### src/rtl/pipeline_ctrl_pkg.sv
// Shared definitions for the pipeline control block.
// Holds parameter defaults, the fetch-drop FSM state type and the
// stage-register index constants used by the stall/flush vectors.
package pipeline_ctrl_pkg;

  localparam int NUM_STAGES_DEF = 5;
  localparam int LAT_W_DEF      = 2;
  localparam int CNT_W_DEF      = 32;

  // Stage-register indices into the stall/flush vectors.
  localparam int IDX_PC   = 0;
  localparam int IDX_IFID = 1;
  localparam int IDX_IDEX = 2;

  typedef enum logic {
    ST_RUN  = 1'b0,
    ST_DROP = 1'b1
  } ctrl_state_t;

endpackage

### src/rtl/pipeline_ctrl_scoreboard.sv
// pc_scoreboard: per-register result-latency tracker for x1..x31.
// Ports:
//   clk, reset_n          clock, asynchronous active-low reset
//   id_valid              decode slot holds a real instruction
//   id_rs1/id_rs2         decode source register ids
//   id_rs1_used/_rs2_used source is actually read
//   issue_i               decode instruction issues this cycle
//   id_rd, id_lat         destination and its not-forwardable latency
//   hold_i                pipeline frozen: counters keep their value
//   hazard_o              a read source still has a pending result
module pc_scoreboard
  import pipeline_ctrl_pkg::*;
#(
  parameter int LAT_W = LAT_W_DEF
) (
  input  logic             clk,
  input  logic             reset_n,
  input  logic             id_valid,
  input  logic [4:0]       id_rs1,
  input  logic [4:0]       id_rs2,
  input  logic             id_rs1_used,
  input  logic             id_rs2_used,
  input  logic             issue_i,
  input  logic [4:0]       id_rd,
  input  logic [LAT_W-1:0] id_lat,
  input  logic             hold_i,
  output logic             hazard_o
);

  // Entry 0 exists only so the lookup can be indexed directly; it is
  // forced to zero so x0 never reports a pending result.
  logic [LAT_W-1:0] cnt_q [0:31];
  logic [LAT_W-1:0] cnt_d [0:31];

  always_comb begin
    for (int i = 0; i < 32; i++) begin
      cnt_d[i] = cnt_q[i];
      if (!hold_i && (cnt_q[i] != '0)) cnt_d[i] = cnt_q[i] - LAT_W'(1);
      // A fresh issue overwrites whatever is still counting down.
      if (issue_i && (id_rd == 5'(i))) cnt_d[i] = id_lat;
    end
    cnt_d[0] = '0;
  end

  always_ff @(posedge clk or negedge reset_n) begin
    if (!reset_n) begin
      for (int i = 0; i < 32; i++) cnt_q[i] <= '0;
    end else begin
      cnt_q <= cnt_d;
    end
  end

  logic rs1_hit, rs2_hit;
  assign rs1_hit  = id_rs1_used && (id_rs1 != 5'd0) && (cnt_q[id_rs1] != '0);
  assign rs2_hit  = id_rs2_used && (id_rs2 != 5'd0) && (cnt_q[id_rs2] != '0);
  assign hazard_o = id_valid && (rs1_hit || rs2_hit);

endmodule

### src/rtl/pipeline_ctrl.sv
// pipeline_ctrl: stall/flush arbiter for an in-order pipeline.
// Ports:
//   clk, reset_n             clock, asynchronous active-low reset
//   id_*                     decode-slot instruction fields
//   branch_flush             EX-stage mispredict redirect
//   imem_busy / dmem_busy    fetch / data memory still outstanding
//   stall, flush             per-register hold / bubble (0 = PC)
//   drop_fetch               discard the next returning imem response
//   hazard_o                 raw scoreboard hazard
//   perf_*                   saturating event counters
module pipeline_ctrl
  import pipeline_ctrl_pkg::*;
#(
  parameter int NUM_STAGES = NUM_STAGES_DEF,
  parameter int LAT_W      = LAT_W_DEF,
  parameter int CNT_W      = CNT_W_DEF
) (
  input  logic                  clk,
  input  logic                  reset_n,
  input  logic                  id_valid,
  input  logic [4:0]            id_rs1,
  input  logic [4:0]            id_rs2,
  input  logic                  id_rs1_used,
  input  logic                  id_rs2_used,
  input  logic [4:0]            id_rd,
  input  logic [LAT_W-1:0]      id_lat,
  input  logic                  id_wr,
  input  logic                  branch_flush,
  input  logic                  imem_busy,
  input  logic                  dmem_busy,
  output logic [NUM_STAGES-1:0] stall,
  output logic [NUM_STAGES-1:0] flush,
  output logic                  drop_fetch,
  output logic                  hazard_o,
  output logic [CNT_W-1:0]      perf_stall_cyc,
  output logic [CNT_W-1:0]      perf_flush_cnt,
  output logic [CNT_W-1:0]      perf_hazard_cnt
);

  function automatic logic [CNT_W-1:0] sat_inc(input logic [CNT_W-1:0] v);
    return (&v) ? v : v + CNT_W'(1);
  endfunction

  logic freeze, redirect, hazard_win, issue, hazard;

  assign freeze     = dmem_busy;
  assign redirect   = branch_flush && !dmem_busy;
  assign hazard_win = hazard && !freeze && !redirect;
  assign hazard_o   = hazard;

  // Priority: freeze > redirect > hazard > fetch-wait.
  always_comb begin
    stall = '0;
    flush = '0;
    if (!reset_n) begin
      flush = '1;
    end else if (freeze) begin
      for (int i = 0; i < NUM_STAGES - 1; i++) stall[i] = 1'b1;
      flush[NUM_STAGES-1] = 1'b1;
    end else if (redirect) begin
      for (int i = IDX_PC; i <= IDX_IDEX; i++) flush[i] = 1'b1;
    end else if (hazard) begin
      stall[IDX_PC]   = 1'b1;
      stall[IDX_IFID] = 1'b1;
      flush[IDX_IDEX] = 1'b1;
    end else if (imem_busy) begin
      stall[IDX_PC]   = 1'b1;
      flush[IDX_IFID] = 1'b1;
    end
  end

  // A decode that is stalled or replaced by a bubble never reaches EX,
  // so it must not claim its destination in the scoreboard.
  assign issue = id_valid && id_wr && (id_rd != 5'd0)
              && !stall[IDX_IDEX] && !flush[IDX_IDEX];

  pc_scoreboard #(.LAT_W(LAT_W)) u_sb (
    .clk         (clk),
    .reset_n     (reset_n),
    .id_valid    (id_valid),
    .id_rs1      (id_rs1),
    .id_rs2      (id_rs2),
    .id_rs1_used (id_rs1_used),
    .id_rs2_used (id_rs2_used),
    .issue_i     (issue),
    .id_rd       (id_rd),
    .id_lat      (id_lat),
    .hold_i      (freeze),
    .hazard_o    (hazard)
  );

  // Fetch-drop FSM: a redirect while a fetch is in flight leaves a stale
  // response on its way back, which must be discarded.
  ctrl_state_t state_q, state_d;

  always_comb begin
    state_d = state_q;
    if (!freeze) begin
      case (state_q)
        ST_RUN:  if (redirect && imem_busy) state_d = ST_DROP;
        ST_DROP: if (!imem_busy)            state_d = ST_RUN;
        default: state_d = ST_RUN;
      endcase
    end
  end

  always_ff @(posedge clk or negedge reset_n) begin
    if (!reset_n) state_q <= ST_RUN;
    else          state_q <= state_d;
  end

  assign drop_fetch = reset_n && (state_q == ST_DROP);

  logic [CNT_W-1:0] stall_cyc_q, flush_cnt_q, hazard_cnt_q;

  always_ff @(posedge clk or negedge reset_n) begin
    if (!reset_n) begin
      stall_cyc_q  <= '0;
      flush_cnt_q  <= '0;
      hazard_cnt_q <= '0;
    end else begin
      if (|stall)     stall_cyc_q  <= sat_inc(stall_cyc_q);
      if (redirect)   flush_cnt_q  <= sat_inc(flush_cnt_q);
      if (hazard_win) hazard_cnt_q <= sat_inc(hazard_cnt_q);
    end
  end

  assign perf_stall_cyc  = stall_cyc_q;
  assign perf_flush_cnt  = flush_cnt_q;
  assign perf_hazard_cnt = hazard_cnt_q;

endmodule

### config.mk
export PLATFORM = asap7
export DESIGN_NAME = pipeline_ctrl
export DESIGN_NICKNAME = d
export VERILOG_FILES = /design/src/rtl/pipeline_ctrl_pkg.sv /design/src/rtl/pipeline_ctrl_scoreboard.sv /design/src/rtl/pipeline_ctrl.sv
export SDC_FILE = /design/constraint.sdc
export NUM_CORES = 1
export LEC_CHECK = 0
export BUFFER_PORTS_ARGS = -buffer_cell BUFx2_ASAP7_75t_R
export CAP_MARGIN = 5
export CORE_ASPECT_RATIO = 1.1
export CORE_MARGIN = 0.5
export CORE_UTILIZATION = 60
export CORNER = TC
export DETAILED_ROUTE_END_ITERATION = 10
export HOLD_SLACK_MARGIN = 10.0
export PLACE_DENSITY = 0.87
export SKIP_LAST_GASP = 1
export SYNTH_ARGS = -nofsm -noshare
export SYNTH_HDL_FRONTEND = slang
export SYNTH_SLANG_ARGS = --single-unit
### constraint.sdc
# times in ps, capacitances in fF
create_clock -name clk -period 990 [get_ports clk]
set_input_delay 198 -clock clk [delete_from_list [all_inputs] [get_ports clk]]
set_output_delay 198 -clock clk [all_outputs]
set_load 2 [all_outputs]
=== Word-level counts from Yosys, hierarchy flattened ===
Cells that the tools add are included.

* Word-level logic and storage cells: 348
* Input bits: 26
* Output and inout port bits: 108
* Flip-flop bits (word level): 159

* Reduce and logical (&&, ||, !) cells: 155
* Mux-type cells: 85
* Magnitude comparators: 2
* Add/sub/neg operators: 34
* Eq/ne operators: 31
* Bitwise operators: 6

{| class="wikitable"
|+ Operators by type and width
! cell !! count
|-
| $mux W2 || 70
|-
| $reduce_bool A2 Y1 || 64
|-
| $add A32 B1 Y32 const B || 3
|-
| $reduce_and A32 Y1 || 3
|-
| $eq A5 B5 Y1 const B || 16
|-
| $logic_and A1 B1 Y1 || 76
|-
| $sub A2 B1 Y2 const B || 31
|-
| $eq A5 B4 Y1 const B || 8
|-
| $bmux W2 S5 || 2
|-
| $eq A5 B3 Y1 const B || 4
|-
| $reduce_bool A5 Y1 || 3
|-
| $ge A6 B6 Y1 const B || 2
|-
| $not A5 Y6 || 2
|-
| $eq A5 B2 Y1 const B || 2
|-
| $mux W1 || 9
|-
| $mux W3 || 2
|-
| $reduce_and A2 Y1 || 3
|-
| $eq A5 B1 Y1 const B || 1
|-
| $logic_not A1 Y1 || 4
|-
| $mux W4 || 1
|-
| $not A1 Y1 || 4
|-
| $reduce_or A4 Y1 || 1
|-
| $pmux W1 S2 || 1
|-
| $logic_or A1 B1 Y1 || 1
|}

=== Depth between registers and ports, before layout ===
Gate-level depths: netlist (run 1).

* Depth after elaboration: 17
* Mapped depth: 13
* Gate-level depth less buffers: 10

=== By module ===
Synthesis (run 1) repeated with hierarchy kept, for this count alone.

* Cells, all modules: 1022
* Area total of the unflattened synthesis: 141.032 sq um

{| class="wikitable"
|+ Modules (own cells, without submodules)
! module !! times used !! cells each !! area an instance (sq um) !! sequential area each (sq um)
|-
| pipeline_ctrl || 1 || 509 || 76.166 || 36.771
|-
| pc_scoreboard || 1 || 513 || 64.866 || 23.503
|}

=== Worst setup path after synthesis (run 1) ===
OpenSTA, ideal clock, no wires.

* Kind: input to output
* Start: input port id_rs1[1]
* End: output port stall[1]
* Path slack: 272.5 ps
* Data required time: 792.0 ps
* Cell stages on the path: 11
* Path buffers: 3
* Arrival time: 519.5 ps
* Cells stage by stage: BUFx2 INVx1 AND2x2 AO222x2 AO221x1 AO31x2 AO22x1 BUFx2 BUFx2 AO21x1 AND2x2

* Cells in the longest elaborated chain, start to end: 12
* Elaborated cells between the ends (all ways): 14
* Those cells by class: mux (7); bitwise (1); reduce/logical (6)

{| class="wikitable"
|+ Ends and longest elaborated chain
! item !! line !! source
|-
| start: declaration || pipeline_ctrl.sv:21 || <nowiki>input logic [4:0] id_rs1,</nowiki>
|-
| $not A5 Y6 (implied by the code) || pipeline_ctrl_scoreboard.sv:54 || <nowiki>assign rs1_hit = id_rs1_used && (id_rs1 != 5'd0) && (cnt_q[id_rs1] != '0);</nowiki>
|-
| $bmux W2 S5 || pipeline_ctrl_scoreboard.sv:54 ||
|-
| $mux W2 (implied by the code) (2 in a row) || pipeline_ctrl_scoreboard.sv:54 ||
|-
| $reduce_bool A2 Y1 || pipeline_ctrl_scoreboard.sv:54 ||
|-
| $logic_and A1 B1 Y1 * || pipeline_ctrl_scoreboard.sv:54 ||
|-
| $logic_or A1 B1 Y1 * || pipeline_ctrl_scoreboard.sv:56 || <nowiki>assign hazard_o = id_valid && (rs1_hit || rs2_hit);</nowiki>
|-
| $logic_and A1 B1 Y1 * || pipeline_ctrl_scoreboard.sv:56 ||
|-
| via hazard_o || pipeline_ctrl.sv:34 || <nowiki>output logic hazard_o,</nowiki>
|-
| $mux W1 * || pipeline_ctrl.sv:62 || <nowiki>end else if (hazard) begin</nowiki>
|-
| $mux W2 * || pipeline_ctrl.sv:60 || <nowiki>end else if (redirect) begin</nowiki>
|-
| $mux W2 * || pipeline_ctrl.sv:57 || <nowiki>end else if (freeze) begin</nowiki>
|-
| $mux W4 * || pipeline_ctrl.sv:55 || <nowiki>if (!reset_n) begin</nowiki>
|-
| end: declaration || pipeline_ctrl.sv:31 || <nowiki>output logic [NUM_STAGES-1:0] stall,</nowiki>
|}

The timed path passes the listed nets; every way through them passes the cells marked *. The select of a mux whose other input is x is not followed.

=== Worst setup path after layout (run 1) ===
* Start: input port id_rs1[0]
* End: output port flush[2]

* Cells in the longest elaborated chain, start to end: 12
* Elaborated cells between the ends (all ways): 14
* Those cells by class: mux (7); bitwise (1); reduce/logical (6)

{| class="wikitable"
|+ Ends and longest elaborated chain
! item !! line !! source
|-
| $not A5 Y6 (implied by the code) || pipeline_ctrl_scoreboard.sv:54 ||
|-
| $bmux W2 S5 || pipeline_ctrl_scoreboard.sv:54 ||
|-
| $mux W2 (implied by the code) (2 in a row) || pipeline_ctrl_scoreboard.sv:54 ||
|-
| $reduce_bool A2 Y1 || pipeline_ctrl_scoreboard.sv:54 ||
|-
| $logic_and A1 B1 Y1 * || pipeline_ctrl_scoreboard.sv:54 ||
|-
| $logic_or A1 B1 Y1 * || pipeline_ctrl_scoreboard.sv:56 ||
|-
| $logic_and A1 B1 Y1 * || pipeline_ctrl_scoreboard.sv:56 ||
|-
| $mux W1 * || pipeline_ctrl.sv:62 ||
|-
| $mux W2 * || pipeline_ctrl.sv:60 ||
|-
| $mux W3 * || pipeline_ctrl.sv:57 ||
|-
| $mux W3 * || pipeline_ctrl.sv:55 ||
|-
| end: declaration || pipeline_ctrl.sv:32 || <nowiki>output logic [NUM_STAGES-1:0] flush,</nowiki>
|}

Mark *: on every way between the ends. The rest lies on a longest branch, timed or not. The select of a mux whose other input is x is not followed.

==> impl_metrics.yaml, run 1 <==
status:
  outcome: "complete, no violations"
synth:
  avgSynthCellArea_um2: 0.136
  syn_inst: 1049
  synth_cell_types: 36
  synth_area_leader_cell: "DFFASRHQNx1"
  ys_warn_count: 1
  netlist_area_um2: 142
  ys.flop_type: "DFFASRHQNx1"
  synth_seq_area_share_pct: 42.4
  ys_ff_latch: 159
  async_flop_share_pct: 100
  synth_top_area_share_pct: 42.4
  netlist_top_cells_area: "DFFASRHQNx1, XNOR2x2, OR3x1"
setup_path:
  cp.arrival_ps: 559
  cp-end-kind: "output port"
  cp_common_cell: "BUFx2"
  path_buf_inv: 4
  startpoint_type: "input pin"
  path_delay_family: "compound AO/OA/AOI/OAI gates"
  path_cells: "BUFx2 > INVx1 > OR3x1 > OA211x2 > OAI22x1 > AOI221x1 > AO22x1 > BUFx3 > AO21x1 > BUFx2"
  worstPathMaxFanout: 21
  required_ps: 792
  cpMaxStageDelayCell: "AO22x1"
  crit_path_max_incr_delay_ps: 59
  critPathKind: "in2out"
sta:
  tns_ps: 0
  slew_violations: 0
  rsz0062_at_grt: "false"
  fmax_mhz: 1320
  setup_viol: 0
  tightest_slew_ps: 226
  setup_slack_ps: 233
  finalClockSkew_ps: 7.69
  finalCritPeriodShare_pct: 76.5
  relSlewSlack_pct: 29.4
  hold-worst-slack_ps: 59.7
  finalHoldViolCount: 0
  fin_crit_ps: 757
place:
  place_area_um2: 159
  dp_hpwl_um: 2110
  dp_slack_ps: 241
  gp_congestion: 0.631
  place.port_buffers: 132
  dp.cells: 1414
pwr:
  power.leakage_nw: 129
  finalPower_mw: 0.463
  cellPowerDensity_mw_per_mm2: 2790
  ir_worst_vdd_mv: 1.49
layout:
  utilization_pct: 71.2
  final_area_um2: 166
  drive_gt1_share_pct: 28.4
  final_nets: 1341
  layout_commonest_cell: "INVx1"
  diodes: 0
  area_delta_synth_final_pct: 16.7
  stdcell_count: 1446
  final_cell_mix: "INVx1, DFFASRHQNx1, TIEHIx1"
clock_tree:
  clk_pin_slew_worst_paths_ps: 19
  max-clock-path-buffers: 2
  cts_made_buffers: 17
  ctsResizeCount: 0
  clk_latency_ps: 89
  cts_setup_buffers: 0
  hold_buffers: 0
  tritoncts: "done"
  cts.sinks: 159
  cts_max_level: 4
  clock-root-buffer: "BUFx4"
floorplanning:
  die_y_um: 17.1
  die_w_um: 15.7
  core_area_um2: 233
  initial_utilization_pct: 61.0
  rows: 59
  io_pins: 134
  dieArea_um2: 269
drt:
  vias_per_cell: 7.27
  drc_errors: 0
  m3_wirelength_um: 1440
  wl_per_cell_um: 1.95
  via_count: 10500
  drtPass1Iterations: 4
  m2_length_um: 951
  m4WireLength_um: 350
  ant_nets: 0
  totalWireLength_um: 2820
  first_iter_violations: 250
run:
  maxCapViolCount: 0
global_route:
  grt.total_usage_pct: 12.8
  grt_pass1_vias: 9362
  grt_max_degree: 68
  grt_first_pass_wirelength_um: 4530
  grt.overflow.total: 0
hold_path:
  hp-class: "reg2reg"
registers in the layout, summed over array words and instances, names as in the netlist:
| register | count |
|---|---|
| u_sb.cnt_q | 62 |
| perf_hazard_cnt | 32 |
| perf_stall_cyc | 32 |
| state_q | 1 |
| perf_flush_cnt | 32 |
report_power, final:
group | total [mW] | internal, mW | switching (mW)
combinational | 0.115 | 0.0509 | 0.0636
sequential | 0.176 | 0.157 | 0.0188
clock | 0.172 | 0.0846 | 0.0875
total | 0.463 | 0.293 | 0.170
kinds of logic (layout without fill, tap and decap cells):
family	Yosys count	after routing	share of synthesized area (%)
AO/OA/AOI/OAI	227	227	17.5
buffers and inverters	210	331	7.42
AND/OR/NAND/NOR	383	383	24.9
other	2	160	0.0615
XOR/XNOR	68	68	7.68
flip-flops	159	159	42.4
worst register-to-register path, stage delays in order, from the launching register on:
cell and delay, ps:
DFFASRHQNx1 80, AOI21x1 19, AO21x1 25, AO222x2 43, AO221x1 35, AO31x2 23, AO22x1 52, NAND2x1 115
AND5x1 79, OA21x2 27
final cells by class:
type	instances	area [um2]
inverters	163	7.14
fillers	1192	67.2
clock inverters	14	3.19
flip-flops and latches	159	60.3
multi-input cells	678	71.3
well taps	118	3.44
clock buffers	18	3.54
tie cells	160	7.00
repair buffers	136	10.0
synth_stat cells (9+ instances only):
master,n
OR2x2,22
AND4x1,15
OR4x1,36
NOR2x1,37
OA21x2,70
NAND2x1,76
OR5x1,18
BUFx2,47
AND2x2,32
AO221x1,9
OAI21x1,37
AOI21x1,20
AND3x1,52
INVx1,163
XNOR2x2,67
OR3x1,82
DFFASRHQNx1,159
AO21x1,63
path summary, 6_finish.rpt:
kind / start / depth (start not counted) / slack, ps / endpoint
worst max-delay path: id_rs1[0] / 10 / 233 / flush[2]
worst min-delay path: perf_hazard_cnt[31] / 1 / 60 / perf_hazard_cnt[31]
worst max register to register: u_sb.cnt_q[50] / 9 / 472 / u_sb.cnt_q[14]
worst min register to register: perf_hazard_cnt[31] / 1 / 60 / perf_hazard_cnt[31]
max in group asynchronous: reset_n / 2 / 701 / u_sb.cnt_q[35]
min in group asynchronous: reset_n / 1 / 121 / u_sb.cnt_q[44]
layer usage:
| layer | global-route usage, % | part of all wire, % |
|---|---|---|
| M2 | 30.0 | 34 |
| M3 | 25.7 | 51 |
| M4 | 4.09 | 12 |
| M5 | 3.33 | 2.9 |
| M6 | 0 | 0 |
| M7 | 0 | 0 |
Power figures use the tool's default switching activity.
==> inputs of run 2 (changes only) <==
--- a/config.mk
+++ b/config.mk
@@ -9,11 +9,11 @@
 export CAP_MARGIN = 5
 export CORE_ASPECT_RATIO = 1.1
 export CORE_MARGIN = 0.5
-export CORE_UTILIZATION = 60
+export CORE_UTILIZATION = 59
 export CORNER = TC
 export DETAILED_ROUTE_END_ITERATION = 10
 export HOLD_SLACK_MARGIN = 10.0
-export PLACE_DENSITY = 0.87
+export PLACE_DENSITY = 0.86
 export SKIP_LAST_GASP = 1
 export SYNTH_ARGS = -nofsm -noshare
 export SYNTH_HDL_FRONTEND = slang
==> constraint.sdc (replaced) <==
# times in ps, capacitances in fF
create_clock -name clk -period 739 [get_ports clk]
set_input_delay 147.8 -clock clk [delete_from_list [all_inputs] [get_ports clk]]
set_output_delay 147.8 -clock clk [all_outputs]
set_load 2 [all_outputs]
==> impl_metrics.yaml, run 2 (synthesis results as in run 1) <==
status:
  outcome: "complete, no violations"
drt:
  via_count: 10500
  drtPass1Iterations: 5
  first_iter_violations: 265
  ant_nets: 0
  wl_per_cell_um: 1.97
  vias_per_cell: 7.24
  totalWireLength_um: 2860
  drc_errors: 0
floorplanning:
  dieArea_um2: 273
  io_pins: 134
  initial_utilization_pct: 59.5
  core_area_um2: 239
  rows: 60
  die_w_um: 15.8
  die_y_um: 17.3
clock_tree:
  ctsResizeCount: 0
  cts_max_level: 4
  cts.sinks: 159
  cts_setup_buffers: 0
  max-clock-path-buffers: 2
  cts_made_buffers: 17
  clock-root-buffer: "BUFx4"
  clk_latency_ps: 86
  hold_buffers: 0
  clk_pin_slew_worst_paths_ps: 19
  tritoncts: "done"
place:
  place_area_um2: 160
  place.port_buffers: 132
  dp_hpwl_um: 2130
  dp.cells: 1419
  gp_congestion: 0.617
layout:
  layout_commonest_cell: "INVx1"
  final_nets: 1344
  final_cell_mix: "INVx1, DFFASRHQNx1, TIEHIx1"
  area_delta_synth_final_pct: 16.8
  diodes: 0
  drive_gt1_share_pct: 28.5
  stdcell_count: 1451
  top_register: "u_sb.cnt_q"
  largest_reg_flops: 62
  final_area_um2: 166
sta:
  rsz0062_at_grt: "false"
  fmax_mhz: 1510
  finalClockSkew_ps: 7.87
  slew_violations: 0
  tns_ps: 0
  finalHoldViolCount: 0
  relSlewSlack_pct: 25.4
  tightest_slew_ps: 239
  finalCritPeriodShare_pct: 89.4
  fin_crit_ps: 661
  setup_viol: 0
setup_path:
  path_cells: "BUFx2 > INVx1 > OR3x1 > OA211x2 > OAI22x1 > AOI221x1 > AO221x1 > NAND2x1 > INVx1 > BUFx2"
  critPathKind: "in2out"
  path_delay_family: "buffers and inverters"
  cp.arrival_ps: 513
  required_ps: 591
  r2r-start: "u_sb.cnt_q[50]"
  cpMaxStageDelayCell: "AO221x1"
  cp-startpoint: "id_rs1[0]"
  cp-end-kind: "output port"
  crit_path_max_incr_delay_ps: 48
  worstPathMaxFanout: 17
  path_buf_inv: 4
  startpoint_type: "input pin"
  path_depth: 10
  ff2ff_path_depth: 11
  reg2reg_slack_ps: 235
pwr:
  p_int_mw: 0.393
  cellPowerDensity_mw_per_mm2: 3740
  power.leakage_nw: 130
  pwr-share-clk_pct: 37.0
  power_frac_comb_pct: 24.9
  switchingPower_mw: 0.228
  ir_worst_vdd_mv: 2.12
  p_sw_share_pct: 36.6
  pwr-share-seq_pct: 38.0
run:
  maxCapViolCount: 0
global_route:
  grt.total_usage_pct: 12.7
  m4_usage_pct: 2.56
  grt.overflow.total: 0
  grt_use_m3_pct: 26.7
  grt_use_m2_pct: 29.1
  grt_first_pass_wirelength_um: 4520
  grt_pass1_vias: 9508
  grt_most_used_layer: "M2"
  grt_max_degree: 89
hold_path:
  worstHoldStart: "perf_hazard_cnt[31]"
  hp-class: "reg2reg"
  hold_depth: 1
==> run 2: changes by cell type in the layout (fill, tap and decap cells not counted) <==
| cell | before | now |
|---|---|---|
| INVx5 | 2 | 1 |
| CKINVDCx10 | 1 | 0 |
| BUFx6f | 0 | 1 |
| INVx8 | 0 | 1 |
| INVx6 | 1 | 2 |
| BUFx3 | 4 | 6 |
| CKINVDCx6p67 | 1 | 3 |
| INVx3 | 1 | 2 |
| CKINVDCx5p33 | 3 | 1 |
| INVx4 | 2 | 1 |
==> run 2: power groups by stage <==
stage,clock (mW),sequential [mW],combinational (mW)
3_3_place_gp,0,0.241,0.152
3_5_place_dp,0,0.241,0.154
5_1_grt,0.240,0.238,0.161
6_report,0.230,0.236,0.155
4_1_cts,0.232,0.236,0.155
2_1_floorplan,0,0.237,0.112
==> run 2: area by class of cell <==
type | instances | area, um2
multi-input combinational | 678 | 71.3
inverter | 163 | 7.14
clock inverter | 14 | 3.05
tap | 120 | 3.50
timing repair buffer | 139 | 10.3
clock buffer | 18 | 3.54
fill | 1221 | 72.7
tie | 160 | 7.00
sequential | 159 | 60.3
==> run 2: final timing paths <==
| check | to |
|---|---|
| setup reg to reg | u_sb.cnt_q[6] |
| hold / removal | perf_hazard_cnt[31] |
| setup / recovery | stall[0] |
| max in group asynchronous | perf_flush_cnt[9] |
| hold reg to reg | perf_hazard_cnt[31] |
| min in group asynchronous | perf_stall_cyc[6] |
==> run 2: worst register-to-register path: stages (launching register included) <==
cell and delay (ps):
DFFASRHQNx1 82, AOI21x1 20, AO21x1 25, AO222x2 43, AO221x1 34, AO31x2 23, AO22x1 51, BUFx3 48
NAND2x1 55, BUFx3 53, AO32x1 35, AO21x1 17
==> run 2: routing by layer <==
metal	share of wire, %	vias to the layer above	wire length (um)
M2	33	5688	956
M1	-	3929	-
M6	0	0	0
M7	0	-	0
M5	4.0	0	113
M3	52	755	1500
M4	10	132	293
==> run 2: per-stage QoR <==
stage          setup slack [ps]  hold slack (ps)  util (%)  power (mW)
6_report                   78.1             60.3      69.6       0.621
5_1_grt                    70.0             62.5      69.6       0.640
4_1_cts                    86.3             59.8      69.6       0.623
3_5_place_dp               88.7             60.1      66.8       0.395
3_3_place_gp               93.4             58.9      66.8       0.393
2_1_floorplan               122             56.8         -       0.350
==> inputs of run 3 (changes only) <==
--- a/config.mk
+++ b/config.mk
@@ -7,10 +7,11 @@
 export LEC_CHECK = 0
 export BUFFER_PORTS_ARGS = -buffer_cell BUFx2_ASAP7_75t_R
 export CAP_MARGIN = 5
-export CORE_ASPECT_RATIO = 1.1
+export CORE_ASPECT_RATIO = 0.9
 export CORE_MARGIN = 0.5
 export CORE_UTILIZATION = 59
 export CORNER = TC
+export CTS_CLUSTER_DIAMETER = 10
 export DETAILED_ROUTE_END_ITERATION = 10
 export HOLD_SLACK_MARGIN = 10.0
 export PLACE_DENSITY = 0.86
==> impl_metrics.yaml, run 3 (synthesis results as in run 1) <==
status:
  outcome: "complete, no violations"
floorplanning:
  core_area_um2: 238
  rows: 54
  initial_utilization_pct: 59.8
  die_w_um: 17.4
  die_y_um: 15.7
  dieArea_um2: 273
  io_pins: 134
layout:
  top_register: "u_sb.cnt_q"
  final_nets: 1344
  layout_commonest_cell: "INVx1"
  diodes: 0
  final-seq-area_um2: 60.3
  final_cell_mix: "INVx1, DFFASRHQNx1, TIEHIx1"
  drive_gt1_share_pct: 28.4
  area_delta_synth_final_pct: 15.6
  multi_input_area_um2: 71.3
  largest_reg_flops: 62
  fillers: 1248
drt:
  wl_per_cell_um: 2.03
  via_count: 10600
  first_iter_violations: 299
  totalWireLength_um: 2920
  ant_nets: 0
  drtPass1Iterations: 4
  drc_errors: 0
  vias_per_cell: 7.38
place:
  dp_slack_ps: 89.4
  dp_hpwl_um: 2110
  place.port_buffers: 132
  gp_congestion: 0.603
clock_tree:
  cts.sinks: 159
  tritoncts: "done"
  max-clock-path-buffers: 2
  clk_pin_slew_worst_paths_ps: 17
  hold_buffers: 0
  cts_setup_buffers: 0
  clock-root-buffer: "BUFx4"
  clk_latency_ps: 86
  cts_made_buffers: 17
  ctsResizeCount: 0
  cts_max_level: 4
sta:
  relSlewSlack_pct: 25.6
  finalHoldViolCount: 0
  finalCritPeriodShare_pct: 89.8
  tightest_slew_ps: 238
  finalClockSkew_ps: 6.71
  fmax_mhz: 1510
  setup_viol: 0
  slew_violations: 0
  setup_slack_ps: 75.6
  fin_crit_ps: 663
  rsz0062_at_grt: "false"
  hold-worst-slack_ps: 59.5
  tns_ps: 0
setup_path:
  path_cells: "BUFx2 > INVx1 > AND2x2 > OA33x2 > AND3x1 > AOI221x1 > AO221x1 > NAND2x1 > INVx1 > BUFx2"
  r2r-start: "u_sb.cnt_q[50]"
  ff2ff_path_depth: 10
  cp-end-kind: "output port"
  cp.arrival_ps: 516
  startpoint_type: "input pin"
  crit_path_max_incr_delay_ps: 49
  cpMaxStageDelayCell: "INVx1"
  required_ps: 591
  worstPathMaxFanout: 20
  reg2reg_slack_ps: 242
  worstReg2RegEnd: "perf_hazard_cnt[4]"
  critPathKind: "in2out"
global_route:
  grt.total_usage_pct: 13.1
  grt_max_degree: 73
  grt.overflow.total: 0
  grt_first_pass_wirelength_um: 4650
  grt_pass1_vias: 9575
pwr:
  ir_worst_vdd_mv: 2.03
  power.leakage_nw: 129
  cellPowerDensity_mw_per_mm2: 3700
hold_path:
  hp-class: "reg2reg"
  worstHoldEndpoint: "perf_hazard_cnt[31]"
  hold_depth: 1
  worstHoldStart: "perf_hazard_cnt[31]"
run:
  maxCapViolCount: 0
## run 3: worst max-delay path by stage
stage               from       end  slack [ps]  cells past startpoint
2_1_floorplan  id_rs1[1]  stall[1]         122                     11
3_3_place_gp   id_rs1[0]  stall[0]          92                     10
3_5_place_dp   id_rs1[0]  stall[0]          89                     10
4_1_cts        id_rs2[0]  stall[0]          88                     10
5_1_grt        id_rs2[0]  stall[0]          70                     10
6_report       id_rs2[0]  stall[0]          76                     10
## run 3: where the power goes
| group | total [mW] | internal, mW | switching (mW) | leakage (nW) |
|---|---|---|---|---|
| sequential | 0.237 | 0.211 | 0.0258 | 25.9 |
| clock | 0.216 | 0.105 | 0.111 | 6.71 |
| combinational | 0.154 | 0.0687 | 0.0855 | 96.1 |
| total | 0.607 | 0.385 | 0.222 | 129 |
## run 3: critical path: cells and delay by family
family / cells / cell delay (ps)
buf+inv: 4 / 168
compound gates: 3 / 104
simple gates: 3 / 83
## run 3: per-layer routing
metal  track usage, %  vias to the layer above  wire [um]
M1                  -                     3926          -
M2               32.5                     5739       1040
M3               25.1                      833       1400
M4               4.25                       98        405
M5               2.60                       13         69
M6                  0                        0          4
M7                  0                        -          0
## run 3: layout make-up
type / instances / area share, %
sequential: 159 / 36.7
clock inverter: 13 / 1.08
tap: 108 / 1.92
tie: 160 / 4.26
inverter: 163 / 4.35
multi-input combinational: 678 / 43.4
clock buffer: 17 / 2.05
timing repair buffer: 139 / 6.28
## run 3: metrics by stage
stage	util [%]	std cells	power (mW)	instance area, um2
after floorplan	-	1207	0.350	149
after global placement	66.9	1407	0.393	159
after detailed placement	66.9	1407	0.395	159
after CTS	69.1	1437	0.609	164
after global routing	69.1	1437	0.625	164
final	69.1	1437	0.607	164
